<file path="src/rtl/adder_pkg.sv">
// Shared definitions for the arbitrated adder path.
//   W_ADD     : width of the shared ripple-carry datapath
//   clog2_req : index width for a requester count (never below 1 bit)
//   req_id_t  : requester index wide enough for the largest legal N_REQ (8)
package adder_pkg;

    localparam int W_ADD = 28;

    typedef logic [$clog2(8)-1:0] req_id_t;

    function automatic int clog2_req(input int n);
        return (n <= 2) ? 1 : $clog2(n);
    endfunction

endpackage

</file>
<file path="src/rtl/rca_28bits.sv">
// 28-bit ripple-carry adder: {cout, sum} = a + b + cin.
//   a, b : operands
//   cin  : carry-in
//   sum  : W_ADD-bit sum
//   cout : carry-out of the top bit
module rca_28bits
    import adder_pkg::*;
(
    input  logic [W_ADD-1:0] a,
    input  logic [W_ADD-1:0] b,
    input  logic             cin,
    output logic [W_ADD-1:0] sum,
    output logic             cout
);

    logic [W_ADD:0] c;

    assign c[0] = cin;

    // One full-adder cell per bit, carry rippling upward.
    for (genvar i = 0; i < W_ADD; i++) begin : g_fa
        assign sum[i]  = a[i] ^ b[i] ^ c[i];
        assign c[i+1]  = (a[i] & b[i]) | (c[i] & (a[i] ^ b[i]));
    end

    assign cout = c[W_ADD];

endmodule

</file>
<file path="src/rtl/rr_grant.sv">
// Combinational round-robin pick.
//   valid : request vector
//   ptr   : highest-priority index (searched first, then upward with wrap)
//   en    : grant allowed this cycle
//   gnt   : one-hot grant (all zero when nothing is granted)
//   idx   : index of the granted requester (0 when nothing is granted)
//   any   : a grant was issued
module rr_grant
    import adder_pkg::*;
#(
    parameter  int N_REQ = 4,
    localparam int ID_W  = clog2_req(N_REQ)
) (
    input  logic [N_REQ-1:0] valid,
    input  logic [ID_W-1:0]  ptr,
    input  logic             en,
    output logic [N_REQ-1:0] gnt,
    output logic [ID_W-1:0]  idx,
    output logic             any
);

    logic [ID_W-1:0] cand;

    always_comb begin
        idx  = '0;
        any  = 1'b0;
        cand = '0;
        // Walk offsets 0..N_REQ-1 from ptr; the first valid one wins.
        for (int k = 0; k < N_REQ; k++) begin
            cand = ID_W'((int'(ptr) + k) % N_REQ);
            if (en && !any && valid[cand]) begin
                any = 1'b1;
                idx = cand;
            end
        end
    end

    assign gnt = any ? (N_REQ'(1) << idx) : '0;

endmodule

</file>
<file path="src/rtl/adder_rr_arbiter.sv">
// Round-robin arbiter sharing one 28-bit ripple-carry adder between N_REQ
// requesters, with a single-entry registered result stage.
//   clk, rst_n          : clock, synchronous active-low reset
//   req_valid/req_ready : per-requester handshake (at most one ready high)
//   req_a, req_b        : packed operands, requester i at [i*W +: W]
//   req_cin             : per-requester carry-in
//   res_valid/res_ready : result handshake
//   res_sum, res_cout   : registered sum and carry-out
//   res_id              : requester that produced the result
//   ops_done            : consumed-result count, saturating
module adder_rr_arbiter
    import adder_pkg::*;
#(
    parameter  int N_REQ = 4,
    parameter  int W     = W_ADD,
    parameter  int CNT_W = 16,
    localparam int ID_W  = clog2_req(N_REQ)
) (
    input  logic               clk,
    input  logic               rst_n,
    input  logic [N_REQ-1:0]   req_valid,
    output logic [N_REQ-1:0]   req_ready,
    input  logic [N_REQ*W-1:0] req_a,
    input  logic [N_REQ*W-1:0] req_b,
    input  logic [N_REQ-1:0]   req_cin,
    output logic               res_valid,
    input  logic               res_ready,
    output logic [W-1:0]       res_sum,
    output logic               res_cout,
    output logic [ID_W-1:0]    res_id,
    output logic [CNT_W-1:0]   ops_done
);

    logic [ID_W-1:0]  ptr;
    logic             free;
    logic [N_REQ-1:0] gnt;
    logic [ID_W-1:0]  gnt_idx;
    logic             accept;

    logic [W-1:0]     a_arr [N_REQ];
    logic [W-1:0]     b_arr [N_REQ];
    logic [W-1:0]     op_a;
    logic [W-1:0]     op_b;
    logic             op_cin;
    logic [W-1:0]     add_sum;
    logic             add_cout;

    // Output slot can take a new result if empty or being drained now.
    // Reset gating keeps req_ready low for every cycle rst_n is low.
    assign free = (!res_valid || res_ready) && rst_n;

    rr_grant #(.N_REQ(N_REQ)) u_grant (
        .valid (req_valid),
        .ptr   (ptr),
        .en    (free),
        .gnt   (gnt),
        .idx   (gnt_idx),
        .any   (accept)
    );

    // gnt only ever has a bit set where req_valid is high.
    assign req_ready = gnt;

    for (genvar i = 0; i < N_REQ; i++) begin : g_unpack
        assign a_arr[i] = req_a[i*W +: W];
        assign b_arr[i] = req_b[i*W +: W];
    end

    assign op_a   = a_arr[gnt_idx];
    assign op_b   = b_arr[gnt_idx];
    assign op_cin = req_cin[gnt_idx];

    rca_28bits u_rca (
        .a    (op_a),
        .b    (op_b),
        .cin  (op_cin),
        .sum  (add_sum),
        .cout (add_cout)
    );

    always_ff @(posedge clk) begin
        if (!rst_n) begin
            ptr       <= '0;
            res_valid <= 1'b0;
            res_sum   <= '0;
            res_cout  <= 1'b0;
            res_id    <= '0;
            ops_done  <= '0;
        end else begin
            if (accept) begin
                // New result overwrites any result drained on this edge.
                res_valid <= 1'b1;
                res_sum   <= add_sum;
                res_cout  <= add_cout;
                res_id    <= gnt_idx;
                ptr       <= (int'(gnt_idx) == N_REQ-1) ? '0 : gnt_idx + 1'b1;
            end else if (res_ready) begin
                res_valid <= 1'b0;
            end

            if (res_valid && res_ready && (ops_done != {CNT_W{1'b1}}))
                ops_done <= ops_done + 1'b1;
        end
    end

endmodule

</file>
<file path="config.mk">
export PLATFORM = ihp-sg13g2
export DESIGN_NAME = adder_rr_arbiter
export DESIGN_NICKNAME = d
export VERILOG_FILES = /design/src/rtl/adder_pkg.sv /design/src/rtl/rca_28bits.sv /design/src/rtl/rr_grant.sv /design/src/rtl/adder_rr_arbiter.sv
export SDC_FILE = /design/constraint.sdc
export NUM_CORES = 1
export LEC_CHECK = 0
export ABC_AREA = 1
export BUFFER_PORTS_ARGS = -buffer_cell sg13g2_buf_2
export CORE_MARGIN = 22
export CORE_UTILIZATION = 39
export CTS_CLUSTER_SIZE = 4
export DETAILED_ROUTE_END_ITERATION = 6
export PLACE_DENSITY = 0.82
export SLEW_MARGIN = 0
export SYNTH_ARGS = -nofsm -noshare
export SYNTH_HDL_FRONTEND = slang
export SYNTH_SLANG_ARGS = --single-unit
export TNS_END_PERCENT = 5
</file>
<file path="constraint.sdc">
create_clock -name clk -period 9.7 [get_ports clk]
set_input_delay 0.97 -clock clk [delete_from_list [all_inputs] [get_ports clk]]
set_output_delay 0.97 -clock clk [all_outputs]
set_load 0.03 [all_outputs]
</file>
## Word level (Yosys, flattened, before mapping)

Index checks and enable logic that the tools add are counted.

- Multiplexer cells: 28
- Bitwise operators: 141
- Shift operators: 1
- Add/sub/neg operators: 5
- Reductions and logical operators: 16
- Magnitude comparators: 6
- Eq/ne operators: 2

Operators with widths:

| operator | count |
|---|---|
| $bmux W28 S2 | 2 |
| $mux W28 | 4 |
| $and A1 B1 Y1 | 56 |
| $xor A1 B1 Y1 | 56 |
| $or A1 B1 Y1 | 28 |
| $add A16 B1 Y16 const B | 1 |
| $ne A16 B16 Y1 const B | 1 |
| $lt A2 B3 Y1 const B | 5 |
| $mux W1 | 11 |
| $bmux W1 S2 | 5 |
| $logic_and A1 B1 Y1 | 10 |
| $mux W2 | 5 |
| $add A2 B1 Y2 const B | 2 |
| $add A2 B2 Y2 const B | 2 |
| $logic_not A1 Y1 | 4 |
| $mux W4 | 1 |
| $shl A1 B2 Y4 const A | 1 |
| $ge A3 B3 Y1 const B | 1 |
| $not A2 Y3 | 1 |
| $eq A2 B1 Y1 const B | 1 |
| $reduce_bool A2 Y1 | 1 |
| $logic_or A1 B1 Y1 | 1 |

- Register bits: 50
- Word-level logic and storage cells: 205
- Output and inout port bits: 52
- Bits of input ports: 235

## Depth between registers and ports, before layout

- Word-level depth: 78
- Depth in mapped cells: 72
- Depth with buffers taken out: 70

## Cells and area by module

From an unflattened synthesis, not the netlist that was laid out.

- Cells, all modules: 797
- Area, all modules: 9274.9 sq um

By module, submodules not included:

| module | times used | cells each | area each (sq um) |
|---|---|---|---|
| adder_rr_arbiter | 1 | 594 | 7099.4 |
| rca_28bits | 1 | 144 | 1636.6 |
| rr_grant | 1 | 59 | 538.9 |

## Least setup slack after synthesis

No wires, ideal clock.

- Path kind: in2reg
- Start point: input port res_ready
- End point: register res_sum[27]
- Path buffers: 2
- Cell stages on the path: 68
- Arrival: 4611 ps
- Setup slack: 4967 ps
- Cells stage by stage: inv_1 -> a21oi_2 -> nand3_1 -> inv_1 -> nand3_1 -> nand2_1 -> nand2_2 -> buf_8 -> nor2_2 -> buf_4 -> nand2_2 -> o21ai_1 -> nor2_2 -> xnor2_1 -> o21ai_1 -> nand2_2 -> nand2_2 -> nand2_1 -> (+32 left out) -> nand2_2 -> nand2_1 -> nand2_2 -> nand2_2 -> nand2_2 -> nand2_1 -> nand2_2 -> nand2_2 -> nand2_2 -> nand2_1 -> nand2_2 -> nand2_2 -> nand2_2 -> nand2_2 -> nand2_2 -> nand2_2 -> nand2_2 -> a21oi_2

- Longest elaborated chain between the ends: 76
- Elaborated cells between the ends (all ways): 139
- Classes of those cells: mux: 16; bitwise: 111; reduce/logical: 12

Ends and longest elaborated chain:

| item | RTL line | RTL |
|---|---|---|
| start: declaration | adder_rr_arbiter.sv:27 | `input logic res_ready,` |
| $logic_or A1 B1 Y1 (*) | adder_rr_arbiter.sv:50 | `assign free = (!res_valid \|\| res_ready) && rst_n;` |
| $logic_and A1 B1 Y1 (*) | adder_rr_arbiter.sv:50 |  |
| $logic_and A1 B1 Y1 | rr_grant.sv:31 | `if (en && !any && valid[cand]) begin` |
| $mux W1 | rr_grant.sv:31 |  |
| $logic_not A1 Y1 | rr_grant.sv:31 |  |
| $logic_and A1 B1 Y1 (2 in a row) | rr_grant.sv:31 |  |
| $mux W1 | rr_grant.sv:31 |  |
| $logic_not A1 Y1 | rr_grant.sv:31 |  |
| (+59 left out) | -- |  |
| $or A1 B1 Y1 | rca_28bits.sv:23 | `assign c[i+1] = (a[i] & b[i]) \| (c[i] & (a[i] ^ b[i]));` |
| $and A1 B1 Y1 | rca_28bits.sv:23 |  |
| $or A1 B1 Y1 | rca_28bits.sv:23 |  |
| $and A1 B1 Y1 | rca_28bits.sv:23 |  |
| $or A1 B1 Y1 | rca_28bits.sv:23 |  |
| $and A1 B1 Y1 | rca_28bits.sv:23 |  |
| $or A1 B1 Y1 | rca_28bits.sv:23 |  |
| $xor A1 B1 Y1 | rca_28bits.sv:22 | `assign sum[i] = a[i] ^ b[i] ^ c[i];` |
| end signal: assignment | adder_rr_arbiter.sv:93 | `res_sum <= add_sum;` |
| end: declaration | adder_rr_arbiter.sv:28 | `output logic [W-1:0] res_sum,` |

Mark *: on every way between the ends. The rest lies on a longest branch, timed or not. The select of a mux whose other input is x is not followed.
A chain may end at the register's enable or synchronous reset.

## Final worst setup path

- Start point: input port rst_n
- End point: register res_sum[27]

- Longest elaborated chain between the ends: 75
- Elaborated cells between the ends (all ways): 138
- Classes of those cells: mux: 16; bitwise: 111; reduce/logical: 11

Ends and longest elaborated chain:

| item | RTL line | RTL |
|---|---|---|
| start: declaration | adder_rr_arbiter.sv:20 | `input logic rst_n,` |
| $logic_and A1 B1 Y1 | adder_rr_arbiter.sv:50 |  |
| $logic_and A1 B1 Y1 | rr_grant.sv:31 |  |
| $mux W1 | rr_grant.sv:31 |  |
| $logic_not A1 Y1 | rr_grant.sv:31 |  |
| $logic_and A1 B1 Y1 (2 in a row) | rr_grant.sv:31 |  |
| $mux W1 | rr_grant.sv:31 |  |
| $logic_not A1 Y1 | rr_grant.sv:31 |  |
| $logic_and A1 B1 Y1 (2 in a row) | rr_grant.sv:31 |  |
| (+57 left out) | -- |  |
| $or A1 B1 Y1 | rca_28bits.sv:23 |  |
| $and A1 B1 Y1 | rca_28bits.sv:23 |  |
| $or A1 B1 Y1 | rca_28bits.sv:23 |  |
| $and A1 B1 Y1 | rca_28bits.sv:23 |  |
| $or A1 B1 Y1 | rca_28bits.sv:23 |  |
| $and A1 B1 Y1 | rca_28bits.sv:23 |  |
| $or A1 B1 Y1 | rca_28bits.sv:23 |  |
| $xor A1 B1 Y1 | rca_28bits.sv:22 |  |

Parallel ways exist; a longest one is shown, timed or not. The select of a mux whose other input is x is not followed.

==> results.txt <==
----------------------------------------------------
[Status]
  Status ... completed

[Drt]
  First DRT Iteration DRCs ... 261
  DRC errors left ... 0
  Wire length reported by the detailed router ... 24800 µm
  Via-to-Cell Ratio ... 5.27
  Drt wl/cell ... 24.4 µm
  TritonRoute pass-1 iters ... 4
  Total vias in the final route ... 5357
  Final antenna-violating net count ... 0

[Floorplan]
  Chip Width ... ~190 µm
  Placement Rows ... 38
  DIE AREA ... 0.0355 mm²
  Standard cell core area ... between 0.02 and 0.025 mm²
  Boundary pin count ... ~290
  Tap cell instance count ... 0
  Initial core utilization ... 39.3%
  Height of the chip ... 188 µm

[Setup path]
  Family of cells with the greatest summed delay on the critical path ... simple AND/OR/NAND/NOR gates
  Worst Path Class, Setup ... in -> reg
  Cell type of the slowest stage on the worst timing path ... sg13g2_buf_1
  Required time worst endpoint ... 9.76 ns
  Most used cell along the critical path ... sg13g2_nand2_2
  CP Launch Type ... primary input
  Sum of buffers and inverters on the critical path ... 4
  Critical path arrival ... 5.33 ns
  Biggest fanout along the worst timing path ... 8
  Nature of the critical path endpoint ... flop
  Maximum cell stage delay along the critical path ... between 0.15 and 0.2 ns

[STA]
  Sum of negative setup slack ... 0 ns
  Worst Tran Pin Value ... 0.227 ns
  RSZ-0062 raised after global routing ... no
  Setup Viol. Count Final ... 0
  Setup skew after layout ... 0.00340 ns
  Final Hold Vio Count ... 0
  Period utilization ... a little over half
  Fmax ... 190 MHz
  Final-report max-slew violation count ... 0
  Number of max-fanout violations in the final report ... 0
  Slew Limit Headroom ... 90.9%
  Final worst path period need ... approximately 5.3 ns

[Logic synthesis]
  Warnings from Yosys ... 1
  Count of cell types in the netlist ... 30
  Post-synth top cells ... 149 x sg13g2_nand2_1, 84 x sg13g2_a22oi_1, 50 x sg13g2_dfrbpq_1, 50 x sg13g2_nand2_2, 45 x sg13g2_nand3_1
  Top cells by area, synth ... sg13g2_dfrbpq_1 30%, sg13g2_nand2_1 13%, sg13g2_a22oi_1 11%
  Netlist area before placement ... 0.00814 mm²
  Post-synth top area share ... between 30% and 40%
  Post-synthesis cell type with the largest combined area ... sg13g2_dfrbpq_1
  Multiplexer share of the synthesized area ... 0%
  Largest family of logic cells by synthesized area ... simple AND/OR/NAND/NOR gates
  Synth Flop Type ... sg13g2_dfrbpq_1
  Post-synthesis compound-gate area fraction ... 19.8%
  Xor and xnor area share after synthesis ... under 10%
  Post-Synthesis Mean Instance Area ... about 13 µm²
  Post-synthesis sequential element count ... 50
  Share of the yosys chip area belonging to registers ... between 30% and 40%
  Library cell with the highest instance count after synthesis ... sg13g2_nand2_1
  Post-Synthesis Cells ... 650
  Simple-Gate Fraction of Synth Area ... 33.2%

[Clock network]
  Max clock buf depth ... 2
  H-tree levels ... 3
  CTS sink count ... 50
  PostCTS Resize Cnt ... 0
  Post-CTS setup buffer count ... 0
  Num CTS Buffers ... 9
  CTS tree ... built
  Worst-skew pair later-pin latency ... 0.17 ns
  Clock slew at the register clock pins of the worst setup and hold paths ... about 0.030 ns
  Root buf cell ... sg13g2_buf_8
  CTS hold repair buffers ... 0

[Cells and area]
  # fillers ... 1258
  Non-filler instance count after layout ... 1016
  Number of nets in the final layout ... 1247
  Share of post-route cells with drive strength above 1 ... 35.5%
  Area growth, synth to finish ... 39.1%
  Utilization after layout ... approximately 55%
  Total inserted antenna cells ... 0
  Multi-input gate area in the final layout ... 0.00513 mm²
  Register area ... about 0.0024 mm²
  Post-route cell area ... 0.0113 mm²

[Place]
  Quantity of I/O buffers inserted on ports ... 286
  Post-DP Area ... 0.0111 mm²
  DPL Wire Length ... 21800 µm
  Final Wtd Congestion ... 0.621
  Placed cell count ... about 1000

[Global route]
  Total routing usage reported by global routing ... 9.10%
  Number of global-route vias before repair ... 5433
  Pin count of the biggest net entering global routing ... 9
  Initial antenna violation count ... 0
  Global-route wire length before repair ... 37100 µm
  Total congestion overflow after global routing ... 0

[Flow run]
  Maxcap violations ... 0

[Worst hold path]
  Tightest Hold Check Type ... reg -> reg

----------------------------------------------------
==> through the flow <==
stage                     setup WS (ns)  hold slack [ns]
after detailed placement           4.25            0.303
after CTS                          4.43            0.312
after global routing               3.92            0.329
after floorplan                    4.97            0.370
final                              4.43            0.313
after global placement             4.44            0.303
==> worst paths after layout <==
check	from	endpoint	slack (ns)	cells after the start
setup / recovery	rst_n	res_sum[27]	4.43	68
hold / removal	ops_done[15]	ops_done[15]	0.31	2
setup reg to reg	ptr[0]	res_sum[27]	4.91	68
hold reg to reg	ops_done[15]	ops_done[15]	0.31	2
==> state kept, by name, indices dropped and copies added, names as in the netlist <==
register	count
res_valid	1
ptr	2
ops_done	16
res_cout	1
res_id	2
res_sum	28
==> routing by layer <==
metal   up-vias  part of all wire (%)  GRT usage [%]  wire length [µm]
Metal1     2935                     -              -                 -
Metal2     2304                    53           22.2             13000
Metal3      116                    45           15.0             11200
Metal4        2                   2.2              0               535
Metal5        -                 0.016              0                 4
==> worst register-to-register path: cells and delay by family, from the launching register on <==
| family | cells | stage delay (ns) |
|---|---|---|
| simple gates | 60 | 3.36 |
| compound gates | 4 | 0.40 |
| buf+inv | 3 | 0.52 |
| flops | 1 | 0.19 |
| xor+xnor | 1 | 0.26 |
==> layout by cell type, fill, tap and decap left out, drive strengths merged, types with 2 or more instances in the layout <==
master | synthesis | final
nor2b | 14 | 14
inv | 27 | 33
nand2 | 199 | 199
and2 | 2 | 2
xnor2 | 29 | 29
a22oi | 84 | 84
buf | 32 | 347
tiehi | 1 | 50
o21ai | 35 | 35
nor3 | 17 | 17
xor2 | 27 | 27
nor2 | 41 | 41
dfrbpq | 50 | 50
nand3 | 45 | 45
a21oi | 39 | 39
==> cell type report <==
class                           instances  share of cell area [%]
Clock buffer                            9                    1.88
Multi-Input combinational cell        536                    45.3
Sequential cell                        50                    21.6
Inverter                               27                    1.43
Tie cell                               50                    3.21
Timing Repair Buffer                  338                    26.3
Clock inverter                          6                   0.289
==> kinds of logic after synthesis <==
kind of cell    Yosys count
buf+inv                  63
xor+xnor                 56
compound gates          159
flops                    50
other cells               1
simple gates            321
Power is left out: the tool's default activity adds up to more than one toggle a clock period on the data nets, which glitch-free logic cannot reach.
